`src/rtl/gpr_wb_scheduler.sv`:
```
// gpr_wb_scheduler
//   Arbitrates the single GPR write port between the in-order pipeline and a
//   multi-cycle multiply unit. A late multiply result is parked in a one-entry
//   buffer and written whenever the pipeline leaves the write port free. If it
//   loses AGE_LIMIT consecutive grants to the pipeline, it is forced through
//   and the pipeline is stalled for one cycle.
//
// Ports
//   i_clk, i_rst_n     clock, asynchronous active-low reset
//   i_flush            synchronous discard of the buffered late result
//   i_pipe_valid/waddr/sel   pipeline write request (sel = GPR_W_SEL code)
//   i_late_valid/waddr/data  late result offer; accepted when o_late_ready
//   o_late_ready       buffer empty and able to accept a late result
//   o_pipe_stall       pipeline write deferred this cycle (request is held)
//   o_gpr_we/waddr     GPR write enable and address
//   o_wdata_sel        GPR write-data mux select
//   o_mul_data         buffered late value, feeds the mux MUL input
module gpr_wb_scheduler #(
  parameter int AGE_LIMIT = 3
) (
  input  logic        i_clk,
  input  logic        i_rst_n,
  input  logic        i_flush,
  input  logic        i_pipe_valid,
  input  logic [4:0]  i_pipe_waddr,
  input  logic [2:0]  i_pipe_sel,
  input  logic        i_late_valid,
  input  logic [4:0]  i_late_waddr,
  input  logic [31:0] i_late_data,
  output logic        o_late_ready,
  output logic        o_pipe_stall,
  output logic        o_gpr_we,
  output logic [4:0]  o_gpr_waddr,
  output logic [2:0]  o_wdata_sel,
  output logic [31:0] o_mul_data
);

  // Shared GPR write-data source encodings
  localparam logic [2:0] GPR_W_SEL_ALU = 3'd0;
  localparam logic [2:0] GPR_W_SEL_MEM = 3'd1;
  localparam logic [2:0] GPR_W_SEL_PC  = 3'd2;
  localparam logic [2:0] GPR_W_SEL_MUL = 3'd3;

  localparam logic [2:0] AGE_LIM = 3'(AGE_LIMIT);

  typedef enum logic [1:0] {
    IDLE  = 2'd0,
    PEND  = 2'd1,
    FORCE = 2'd2
  } state_t;

  state_t      state;
  logic [1:0]  age;
  logic [4:0]  buf_waddr;
  logic [31:0] buf_data;

  logic        pipe_grant;
  logic        late_grant;
  logic        stall;
  logic        go_idle;
  logic        go_force;
  logic [2:0]  age_inc;

  // Grant decision and next-state hints, purely from state and inputs
  always_comb begin
    pipe_grant = 1'b0;
    late_grant = 1'b0;
    stall      = 1'b0;
    go_idle    = 1'b0;
    go_force   = 1'b0;
    age_inc    = {1'b0, age} + 3'd1;
    case (state)
      IDLE: begin
        pipe_grant = i_pipe_valid;
      end
      PEND: begin
        if (i_pipe_valid) begin
          pipe_grant = 1'b1;
          // A newer pipeline write to the same register makes the buffered value dead
          if (i_pipe_waddr == buf_waddr) begin
            go_idle = 1'b1;
          end else if (age_inc == AGE_LIM) begin
            go_force = 1'b1;
          end else begin
            go_force = 1'b0;
          end
        end else begin
          // A flush in the drain cycle discards the entry instead of writing it
          late_grant = ~i_flush;
          go_idle    = 1'b1;
        end
      end
      FORCE: begin
        late_grant = ~i_flush;
        stall      = i_pipe_valid;
        go_idle    = 1'b1;
      end
      default: begin
        go_idle = 1'b1;
      end
    endcase
  end

  // Write-port outputs; reset forces all handshake and enable outputs low
  assign o_late_ready = i_rst_n & (state == IDLE);
  assign o_pipe_stall = i_rst_n & stall;
  assign o_gpr_we     = i_rst_n & ((pipe_grant & (i_pipe_waddr != 5'd0)) |
                                   (late_grant & (buf_waddr != 5'd0)));
  assign o_gpr_waddr  = late_grant ? buf_waddr : i_pipe_waddr;
  assign o_wdata_sel  = late_grant ? GPR_W_SEL_MUL : i_pipe_sel;
  assign o_mul_data   = buf_data;

  // FSM, age counter and late buffer; flush overrides everything but reset
  always_ff @(posedge i_clk or negedge i_rst_n) begin
    if (!i_rst_n) begin
      state     <= IDLE;
      age       <= 2'd0;
      buf_waddr <= 5'd0;
      buf_data  <= 32'd0;
    end else if (i_flush) begin
      state     <= IDLE;
      age       <= 2'd0;
      buf_waddr <= 5'd0;
      buf_data  <= 32'd0;
    end else begin
      case (state)
        IDLE: begin
          if (i_late_valid) begin
            state     <= PEND;
            age       <= 2'd0;
            buf_waddr <= i_late_waddr;
            buf_data  <= i_late_data;
          end else begin
            state <= IDLE;
          end
        end
        PEND: begin
          if (go_idle) begin
            state <= IDLE;
            age   <= 2'd0;
          end else if (go_force) begin
            state <= FORCE;
            age   <= age_inc[1:0];
          end else begin
            state <= PEND;
            age   <= age_inc[1:0];
          end
        end
        FORCE: begin
          state <= IDLE;
          age   <= 2'd0;
        end
        default: begin
          state <= IDLE;
          age   <= 2'd0;
        end
      endcase
    end
  end

endmodule

```
`config.mk`:
```
export PLATFORM = ihp-sg13g2
export DESIGN_NAME = gpr_wb_scheduler
export DESIGN_NICKNAME = d
export VERILOG_FILES = /design/src/rtl/gpr_wb_scheduler.sv
export SDC_FILE = /design/constraint.sdc
export NUM_CORES = 1
export LEC_CHECK = 0
export BUFFER_PORTS_ARGS = -buffer_cell sg13g2_buf_1
export CAP_MARGIN = 20
export CORE_MARGIN = 25
export CORE_UTILIZATION = 51
export DETAILED_ROUTE_END_ITERATION = 16
export PLACE_DENSITY = 0.86
export REMOVE_ABC_BUFFERS = 1
export SETUP_SLACK_MARGIN = 0.2
export SYNTH_ARGS = -nofsm -noshare
export SYNTH_HDL_FRONTEND = slang
export SYNTH_SLANG_ARGS = --single-unit
```
`constraint.sdc`:
```
create_clock -name i_clk -period 1.7 [get_ports i_clk]
set_input_delay 0.51 -clock i_clk [delete_from_list [all_inputs] [get_ports i_clk]]
set_output_delay 0.51 -clock i_clk [all_outputs]
set_load 0.01 [all_outputs]
```
==> results of run 1 <==
==> stage by stage <==
step           power (mW)  std cells  instance area [sq um]
2_1_floorplan        1.49        167                   3160
3_3_place_gp         1.60        283                   4000
3_5_place_dp         1.60        284                   4010
4_1_cts              2.03        303                   4270
5_1_grt              2.10        303                   4270
6_report             2.01        303                   4270
==> routing by layer <==
layer	GRT usage, %	share of wire, %	routed length, um
Metal5	0	0	0
Metal4	0	1.1	86
Metal3	10.7	48	3740
Metal2	15.1	51	4040
==> cells in the mapped netlist, drive strengths merged <==
cell     n  area share (%)
inv     42             6.9
dfrbpq  41              60
a22oi   37              12
buf      9             5.4
nand2b   7             1.9
mux2     6             3.3
o21ai    5             1.4
xnor2    5             2.2
nand2    4            0.87
and2     3            0.87
nor2     3            0.65
nor3     3             1.0
nor4     3            0.98
a21oi    2            0.54
nand3    2            0.54
nor2b    2            0.54
a21o     1            0.38
nand3b   1            0.38
==> worst max-delay path by stage <==
stage | endpoint | start | slack [ns] | cells after the start
finish | o_gpr_waddr[3] | i_pipe_valid | 0.05 | 7
global route | o_gpr_waddr[0] | i_pipe_valid | -0.002 | 7
CTS | o_gpr_waddr[3] | i_pipe_valid | 0.06 | 7
detailed placement | o_gpr_waddr[3] | i_pipe_valid | -0.06 | 6
global placement | o_gpr_waddr[1] | i_pipe_valid | -0.004 | 6
floorplan | buf_waddr[0]$_DFFE_PN0P_ | i_flush | 0.13 | 3
==> cell type report <==
type                    instances  area (sq um)
fillers                       327          2090
flip-flops and latches         41          2010
repair buffers                120           943
multi-input cells              84           924
inverters                      42           229
clock buffers                   9           131
clock inverters                 7          38.1
==> critical path: cells and delay by family <==
family	cells	cell delay, ns
buffers and inverters	3	0.25
and+or+nand+nor	2	0.14
muxes	2	0.24
==> cell families (layout without fill, tap and decap cells) <==
group / after synthesis / count (layout) / synth area share [%]
flops: 41 / 41 / 60.2
mux: 6 / 6 / 3.26
xor+xnor: 5 / 5 / 2.18
simple gates: 28 / 28 / 7.78
compound gates: 45 / 45 / 14.3
buf+inv: 51 / 178 / 12.2
==> registers in the layout, indices dropped and copies added (netlist names) <==
signal / cells
state: 2
buf_waddr: 5
o_mul_data: 32
age: 2
==> power by group through the flow <==
stage	clock, mW	sequential, mW	combinational (mW)
detailed placement	0	1.41	0.193
finish	0.418	1.40	0.200
global placement	0	1.41	0.185
floorplan	0	1.42	0.0738
global route	0.477	1.40	0.223
CTS	0.429	1.40	0.202
==> what timing repair did <==
action                                  in CTS  in global routing
gates resized for setup                     13                  1
endpoints found under the setup margin       9                  9
pin swaps                                    2                  0
setup buffers                                3                  0
==> reports/metrics.cfg, run 1 <==
[placed_design]
hpwlAfterDp_mm = 6.58
gp_routability_congestion = 0.558
port_buf_inserts = 92
post-place-ws_ns = -0.0589

[cells_and_area]
antennaDiodeCount = 0
layout-drive-gt1-share_pct = 7.92
finalCoreUtilization_pct = 67.2
number_of_nets_in_the_finished_design = 348
area_growth_syn_to_layout_pct = 28.1
layout_common_cells = 108 x sg13g2_buf_1, 49 x sg13g2_inv_1, 41 x sg13g2_dfrbpq_1
layout.cells.most_common = sg13g2_buf_1

[routing]
drt_first_iter_violations = 93
drt_pre_antenna_iters = 4
route.final.wire_length_mm = 7.86
routedWlPerCell_um = 25.9
post_route_ant_nets = 0
drt_drc_violations_left = 0
via_count = 1612
drt-vias-per-instance = 5.32

[cts]
clk_path_buf_depth = 2
worst_setup_hold_path_clk_slew_ns = 0.04
numCtsBuffers = 9
cts_tree = built
cts.htree.levels = 3
cts_hold_buf = 0
clk_root_buffer_cell = sg13g2_buf_4
clock_latency_ns = 0.22
clkSinkCount = 41

[job]
max_cap_violations = 0

[grt]
global_route_wire_length_before_repair_mm = 12.0
total_congestion_overflow_after_global_routing = 0
first_global_vias = 1754
grt_start_max_net_pins = 9
grt_total_usage_pct = 6.33
grt_antenna_before_repair = 0

[sta]
max-slew-margin-rel_pct = 91.4
setup_slack_ns = 0.0471
finalHoldViolations = 0
smallest_hold_slack_ns = 0.301
drv_fanout = 0
worst_pin_slew_ns = 0.216
fmax_mhz = 605
finalMaxSlewViolations = 0
finalWorstPathRequiredPeriod_ns = 1.65
final.setup.tns_ns = 0
skew_ns = 0.00398
final.period_utilization_pct = 97.2
timing.final.setup_violations = 0
unrepaired_setup_endpoints_after_global_routing = yes

[setup_path]
critical-path-max-stage-delay_ns = 0.13
worstSetupStartpointType = input pin
worst_path_max_delay_cell = sg13g2_mux2_1
worstSetupEndpointType = output port
worst_path_most_repeated_cell = sg13g2_mux2_1
timing.critical_path.arrival_ns = 1.14
setup.reg_to_reg.worst_slack_ns = 0.60
crit_chain = buf_16 > nor2_2 > mux2_1 > nand2b_1 > buf_8 > mux2_1 > buf_2
crit_fanout = 5
worst-endpoint-required_ns = 1.19
r2r-end = o_mul_data[29]$_DFFE_PN0P_
timing.reg2reg.worst_path_depth = 6
timing.setup.critical_path_class = in -> out
crit-reg2reg-launch = state[1]$_DFF_PN0_

[pwr]
p_seq_share_pct = 69.3
power_leakage_nw = 153
vdd.ir_drop.worst_mv = 8.35
power_frac_clock_pct = 20.8
fraction_of_power_spent_switching_nets_pct = 17.1
p_switching_uw = 344
share_comb_of_total_power_pct = 9.9
pwrdens_nw_per_um2 = 471
internal_power_mw = 1.67

[worst_hold_path]
min_delay_path_depth = 2
timing.hold.worst.start = o_mul_data[6]$_DFFE_PN0P_
worstHoldPathType = reg -> reg
min_to = o_mul_data[6]$_DFFE_PN0P_

[floorplan]
die_h_um = 131
floorplan.core_area_sq_um = 6360
std_cell_rows = 21
taps = 0
die_area_sq_um = 17100
fp.dieW_um = 131
io_pins = 93
starting_density_of_the_core_pct = 52.4

[synth]
post_synth_inst_count = 176
synthDistinctLibCells = 22
ys_seq_area_share_pct = 60.2
ys_seq_elements = 41
syn-mean-instance-area_sq_um = 19.0
synth_warnings = 1
mappedNetlistArea_sq_um = 3340

[outcome]
outcome = completed

No activity file was read; power rests on OpenSTA's default activity.
==> run 2, diff against run 1 <==
CORE_ASPECT_RATIO = 2   (was not set)
CORE_UTILIZATION = 30   (was 51)
PLACE_DENSITY = not set   (was 0.86)
==> run 2 against run 1 <==
Clock skew down 0.00075 ns. Global-route usage shrank 1.4 points. Flip-flop and latch count stayed put.
==> reports/metrics.cfg, run 2 (same netlist as run 1, synthesis figures left out) <==
[pwr]
vdd.ir_drop.worst_mv = 3.78
power_frac_clock_pct = 29.3
internal_power_mw = 1.87
share_comb_of_total_power_pct = 9.1
p_switching_uw = 402
fraction_of_power_spent_switching_nets_pct = 17.7
pwrdens_nw_per_um2 = 523
p_seq_share_pct = 61.6
power_leakage_nw = 427

[placed_design]
gp_routability_congestion = 0.561
hpwlAfterDp_mm = 7.15
port_buf_inserts = 92

[cts]
clk_root_buffer_cell = sg13g2_buf_8
clk_path_buf_depth = 2
cts.htree.levels = 3
clock_latency_ns = 0.18
cts_tree = built
clkSinkCount = 41
numCtsBuffers = 9
cts_hold_buf = 0
worst_setup_hold_path_clk_slew_ns = 0.03

[sta]
final.period_utilization_pct = 97.6
timing.final.setup_violations = 0
finalHoldViolations = 0
final.setup.tns_ns = 0
unrepaired_setup_endpoints_after_global_routing = yes
drv_fanout = 0
finalWorstPathRequiredPeriod_ns = 1.66
worst_pin_slew_ns = 0.243
smallest_hold_slack_ns = 0.295
fmax_mhz = 603
skew_ns = 0.00323
finalMaxSlewViolations = 0
max-slew-margin-rel_pct = 90.3

[routing]
drt_first_iter_violations = 89
post_route_ant_nets = 0
drt-vias-per-instance = 5.45
via_count = 1620
routedWlPerCell_um = 29.4
drt_pre_antenna_iters = 4
drt_drc_violations_left = 0
route.final.wire_length_mm = 8.73

[grt]
global_route.usage.metal2_pct = 14.7
grt_total_usage_pct = 4.97
total_congestion_overflow_after_global_routing = 0
global_route_wire_length_before_repair_mm = 12.7
grt_start_max_net_pins = 9
first_global_vias = 1673
grt_antenna_before_repair = 0
metal3_usage_pct = 5.93
gr-max-usage-layer = Metal2
global_routing_usage_on_metal4_pct = 0.416

[cells_and_area]
area_growth_syn_to_layout_pct = 30.2
finalCoreUtilization_pct = 39.9
largest_register_ffs = 32
layout.cells.most_common = sg13g2_buf_1
layout.filler_cells = 707
layout-drive-gt1-share_pct = 9.43
multiInputGateArea_sq_um = 940
register_area_sq_um = 2010
layout_common_cells = 100 x sg13g2_buf_1, 49 x sg13g2_inv_1, 41 x sg13g2_dfrbpq_1
antennaDiodeCount = 0
number_of_nets_in_the_finished_design = 342

[setup_path]
worst-endpoint-required_ns = 1.19
critical-path-max-stage-delay_ns = 0.14
timing.setup.critical_path_class = in -> out
setup.reg_to_reg.worst_slack_ns = 0.64
crit_fanout = 7
worst_path_most_repeated_cell = sg13g2_mux2_1
worstSetupEndpointType = output port
worst_path_max_delay_cell = sg13g2_mux2_1
timing.critical_path.arrival_ns = 1.15
timing.reg2reg.worst_path_depth = 6
worstSetupStartpointType = input pin
r2r-end = o_mul_data[14]$_DFFE_PN0P_
crit-reg2reg-launch = state[1]$_DFF_PN0_
crit_chain = buf_16 > nor2_2 > mux2_1 > nand2b_1 > buf_8 > mux2_1 > buf_2

[outcome]
outcome = completed

[floorplan]
io_pins = 93
die_h_um = 199
taps = 0
std_cell_rows = 39
die_area_sq_um = 24800
floorplan.core_area_sq_um = 10900
starting_density_of_the_core_pct = 30.6
fp.dieW_um = 125

[worst_hold_path]
timing.hold.worst.start = o_mul_data[28]$_DFFE_PN0P_
min_to = o_mul_data[28]$_DFFE_PN0P_
worstHoldPathType = reg -> reg
min_delay_path_depth = 2

[job]
max_cap_violations = 0

## run 2: changes by cell type in the layout (fill, tap and decap cells not counted)
cell / change
sg13g2_nand2b_2: +1
sg13g2_nand2b_1: -1
sg13g2_nor4_1: -1
sg13g2_nor4_2: +1
sg13g2_buf_4: -9
sg13g2_buf_8: +10
sg13g2_buf_1: -8
sg13g2_buf_2: +1
## run 2: cell type report
cell class	count	share of cell area (%)
clock buffer	9	4.89
clock inverter	7	0.877
inverter	42	5.26
multi-input combinational	84	21.6
sequential	41	46.2
timing repair buffer	114	21.1
## run 2: power by group through the flow
| stage | Combinational [mW] | Clock [mW] | Sequential, mW |
|---|---|---|---|
| final | 0.206 | 0.667 | 1.40 |
| after global routing | 0.230 | 0.727 | 1.40 |
| after CTS | 0.204 | 0.685 | 1.40 |
| after detailed placement | 0.199 | 0 | 1.41 |
| after global placement | 0.195 | 0 | 1.41 |
| after floorplan | 0.0738 | 0 | 1.42 |
## run 2: worst max-delay path: cells and delay by family
| kind | cells | cell delay (ns) |
|---|---|---|
| buf+inv | 3 | 0.25 |
| mux | 2 | 0.25 |
| simple gates | 2 | 0.14 |
## run 2: worst max-delay path by stage
stage	from	to	slack, ns	depth (start not counted)
after global placement	i_pipe_valid	o_gpr_waddr[4]	0.04	7
after CTS	i_pipe_valid	o_gpr_waddr[2]	0.05	7
after global routing	i_pipe_valid	o_gpr_waddr[2]	-0.007	7
after detailed placement	i_pipe_valid	o_gpr_waddr[2]	0.02	7
after floorplan	i_flush	buf_waddr[0]$_DFFE_PN0P_	0.13	3
final	i_pipe_valid	o_gpr_waddr[0]	0.04	7
## run 2: what timing repair did
item	in CTS	in global routing
gates cloned	0	0
gates resized for setup	8	7
hold endpoints to repair	0	0
setup endpoints to repair	9	9
setup buffers	2	0
pin swaps	2	2
## run 2: through the flow
step	power (mW)	area, sq um	std cells	setup slack (ns)
2_1_floorplan	1.49	3160	167	0.135
3_3_place_gp	1.61	4010	279	0.0446
3_5_place_dp	1.61	4010	279	0.0152
4_1_cts	2.29	4290	297	0.0454
5_1_grt	2.36	4350	297	-0.00708
6_report	2.27	4350	297	0.0415
## run 2: per-layer routing
metal,routed length (um),vias to the layer above
Metal4,315,0
Metal3,3170,36
Metal1,-,859
Metal2,5240,725
Metal5,0,-
==> run 3, diff against run 2 <==
CORE_MARGIN = not set   (was 25)
==> run 3 against run 2 <==
Sequential power hardly changed. Sequential share of layout area down 1.1 points. Cell area grew 2.5%. Hold slack gained 0.0013 ns. Wire length fell by 9.5%. Critical path depth grew 1. Count of clock-buffer cells in the layout did not move. Critical path type unchanged. Largest power group unchanged.
==> reports/metrics.cfg, run 3 (same netlist as run 1, synthesis figures left out) <==
[outcome]
outcome = completed

[cells_and_area]
layout_common_cells = 113 x sg13g2_buf_1, 49 x sg13g2_inv_1, 41 x sg13g2_dfrbpq_1
finalCoreUtilization_pct = 40.9
post-route-cell-area_sq_um = 4450
largest_register_ffs = 32
area_growth_syn_to_layout_pct = 33.5
layout.filler_cells = 704
antennaDiodeCount = 0
number_of_nets_in_the_finished_design = 355
layout.cells.most_common = sg13g2_buf_1
finish.cell_count_without_fillers = 310
layout-drive-gt1-share_pct = 10.3

[cts]
cts_tree = built
cts.htree.levels = 3
cts_hold_buf = 0
clock_latency_ns = 0.17
worst_setup_hold_path_clk_slew_ns = 0.03
clk_path_buf_depth = 2
clk_root_buffer_cell = sg13g2_buf_8
numCtsBuffers = 9
clkSinkCount = 41

[grt]
grt_antenna_before_repair = 0
first_global_vias = 1672
total_congestion_overflow_after_global_routing = 0
grt_total_usage_pct = 5.46
grt_start_max_net_pins = 9
global_route_wire_length_before_repair_mm = 11.7

[placed_design]
hpwlAfterDp_mm = 6.29
port_buf_inserts = 92
placed_cells_incl_taps = 279
detailed_place.area_sq_um = 3970
gp_routability_congestion = 0.546

[routing]
via_count = 1652
route.metal3.wl_mm = 2.74
route.final.wire_length_mm = 7.90
drt-vias-per-instance = 5.33
post_route_ant_nets = 0
drt_drc_violations_left = 0
drt_first_iter_violations = 108
drt_pre_antenna_iters = 4
metal4RoutedLength_um = 146
routedWlPerCell_um = 25.5
post_route_metal2_wirelength_mm = 5.02

[worst_hold_path]
worstHoldPathType = reg -> reg

[sta]
final.period_utilization_pct = 97.5
finalWorstPathRequiredPeriod_ns = 1.66
skew_ns = 0.00175
worst_pin_slew_ns = 0.226
smallest_hold_slack_ns = 0.297
drv_fanout = 0
unrepaired_setup_endpoints_after_global_routing = yes
timing.final.setup_violations = 0
max-slew-margin-rel_pct = 91.0
finalMaxSlewViolations = 0
finalHoldViolations = 0
fmax_mhz = 603

[floorplan]
starting_density_of_the_core_pct = 30.6
floorplan.core_area_sq_um = 10900
std_cell_rows = 39
fp.dieW_um = 110
die_area_sq_um = 20200
die_h_um = 184
taps = 0
io_pins = 93

[setup_path]
critical-path-max-stage-delay_ns = 0.11
timing.critical_path.arrival_ns = 1.15
worstSetupEndpointType = output port
worstPathBufferInverterCount = 5
worst-endpoint-required_ns = 1.19
timing.setup.critical_path_class = in -> out
worst_path_max_delay_cell = sg13g2_a21o_1
worst_path_dominant_cell_family = buffers and inverters
crit_fanout = 2
crit_chain = buf_16 > buf_1 > buf_2 > nand2b_1 > buf_1 > a21o_1 > a21oi_2 > buf_2
worstSetupStartpointType = input pin

[pwr]
p_seq_share_pct = 61.9
power_frac_clock_pct = 29.0
power_leakage_nw = 420
p_switching_uw = 389
share_comb_of_total_power_pct = 9.1
fraction_of_power_spent_switching_nets_pct = 17.2
pwrdens_nw_per_um2 = 508
internal_power_mw = 1.87
vdd.ir_drop.worst_mv = 3.57

[job]
max_cap_violations = 0

-- run 3: area by class of cell --
cell class	count	area, sq um	share of cell area, %
inverter	42	229	5.13
timing repair buffer	127	998	22.4
multi-input combinational	84	969	21.8
clock inverter	7	38.1	0.855
sequential	41	2010	45.1
clock buffer	9	212	4.77
-- run 3: per-stage QoR --
stage               total power, mW  setup WS [ns]  TNS [ns]
floorplan                      1.49          0.135         0
global placement               1.60        -0.0423    -0.208
detailed placement             1.60        -0.0726    -0.348
CTS                            2.28         0.0638         0
global route                   2.34        -0.0334   -0.0556
finish                         2.26         0.0426         0
-- run 3: worst paths after layout --
path                                            start                          to  cells after the start  slack, ns
max                                      i_pipe_valid                    o_gpr_we                      8       0.04
min                        o_mul_data[19]$_DFFE_PN0P_  o_mul_data[19]$_DFFE_PN0P_                      2       0.30
max reg2reg                        state[1]$_DFF_PN0_          state[0]$_DFF_PN0_                     13       0.32
min reg2reg                o_mul_data[19]$_DFFE_PN0P_  o_mul_data[19]$_DFFE_PN0P_                      2       0.30
max in group asynchronous                     i_rst_n  o_mul_data[16]$_DFFE_PN0P_                      4       0.48
min in group asynchronous                     i_rst_n  o_mul_data[21]$_DFFE_PN0P_                      2       0.71
-- run 3: tightest hold or removal path, stage by stage (launching register included) --
cell and delay (ns):
sg13g2_dfrbpq_1 0.17, sg13g2_a22oi_1 0.06, sg13g2_inv_1 0.03
-- run 3: repair_timing --
action | CTS | global route
setup endpoints to repair | 9 | 14
pin swaps | 2 | 3
endpoints found under the hold margin | 0 | 0
setup buffers | 13 | 2
resized for setup | 12 | 11
-- run 3: power groups by stage --
| stage | clock (mW) | sequential, mW | combinational, mW |
|---|---|---|---|
| after CTS | 0.675 | 1.40 | 0.201 |
| final | 0.655 | 1.40 | 0.207 |
| after detailed placement | 0 | 1.41 | 0.189 |
| after global routing | 0.704 | 1.40 | 0.232 |
| after global placement | 0 | 1.41 | 0.186 |
| after floorplan | 0 | 1.42 | 0.0738 |
-- run 3: layer usage --
metal | up-vias | global-route usage (%) | share of wire [%]
Metal5 | - | 0 | 0
Metal2 | 734 | 16.7 | 64
Metal1 | 884 | - | -
Metal3 | 34 | 6.58 | 35
Metal4 | 0 | 0 | 1.8
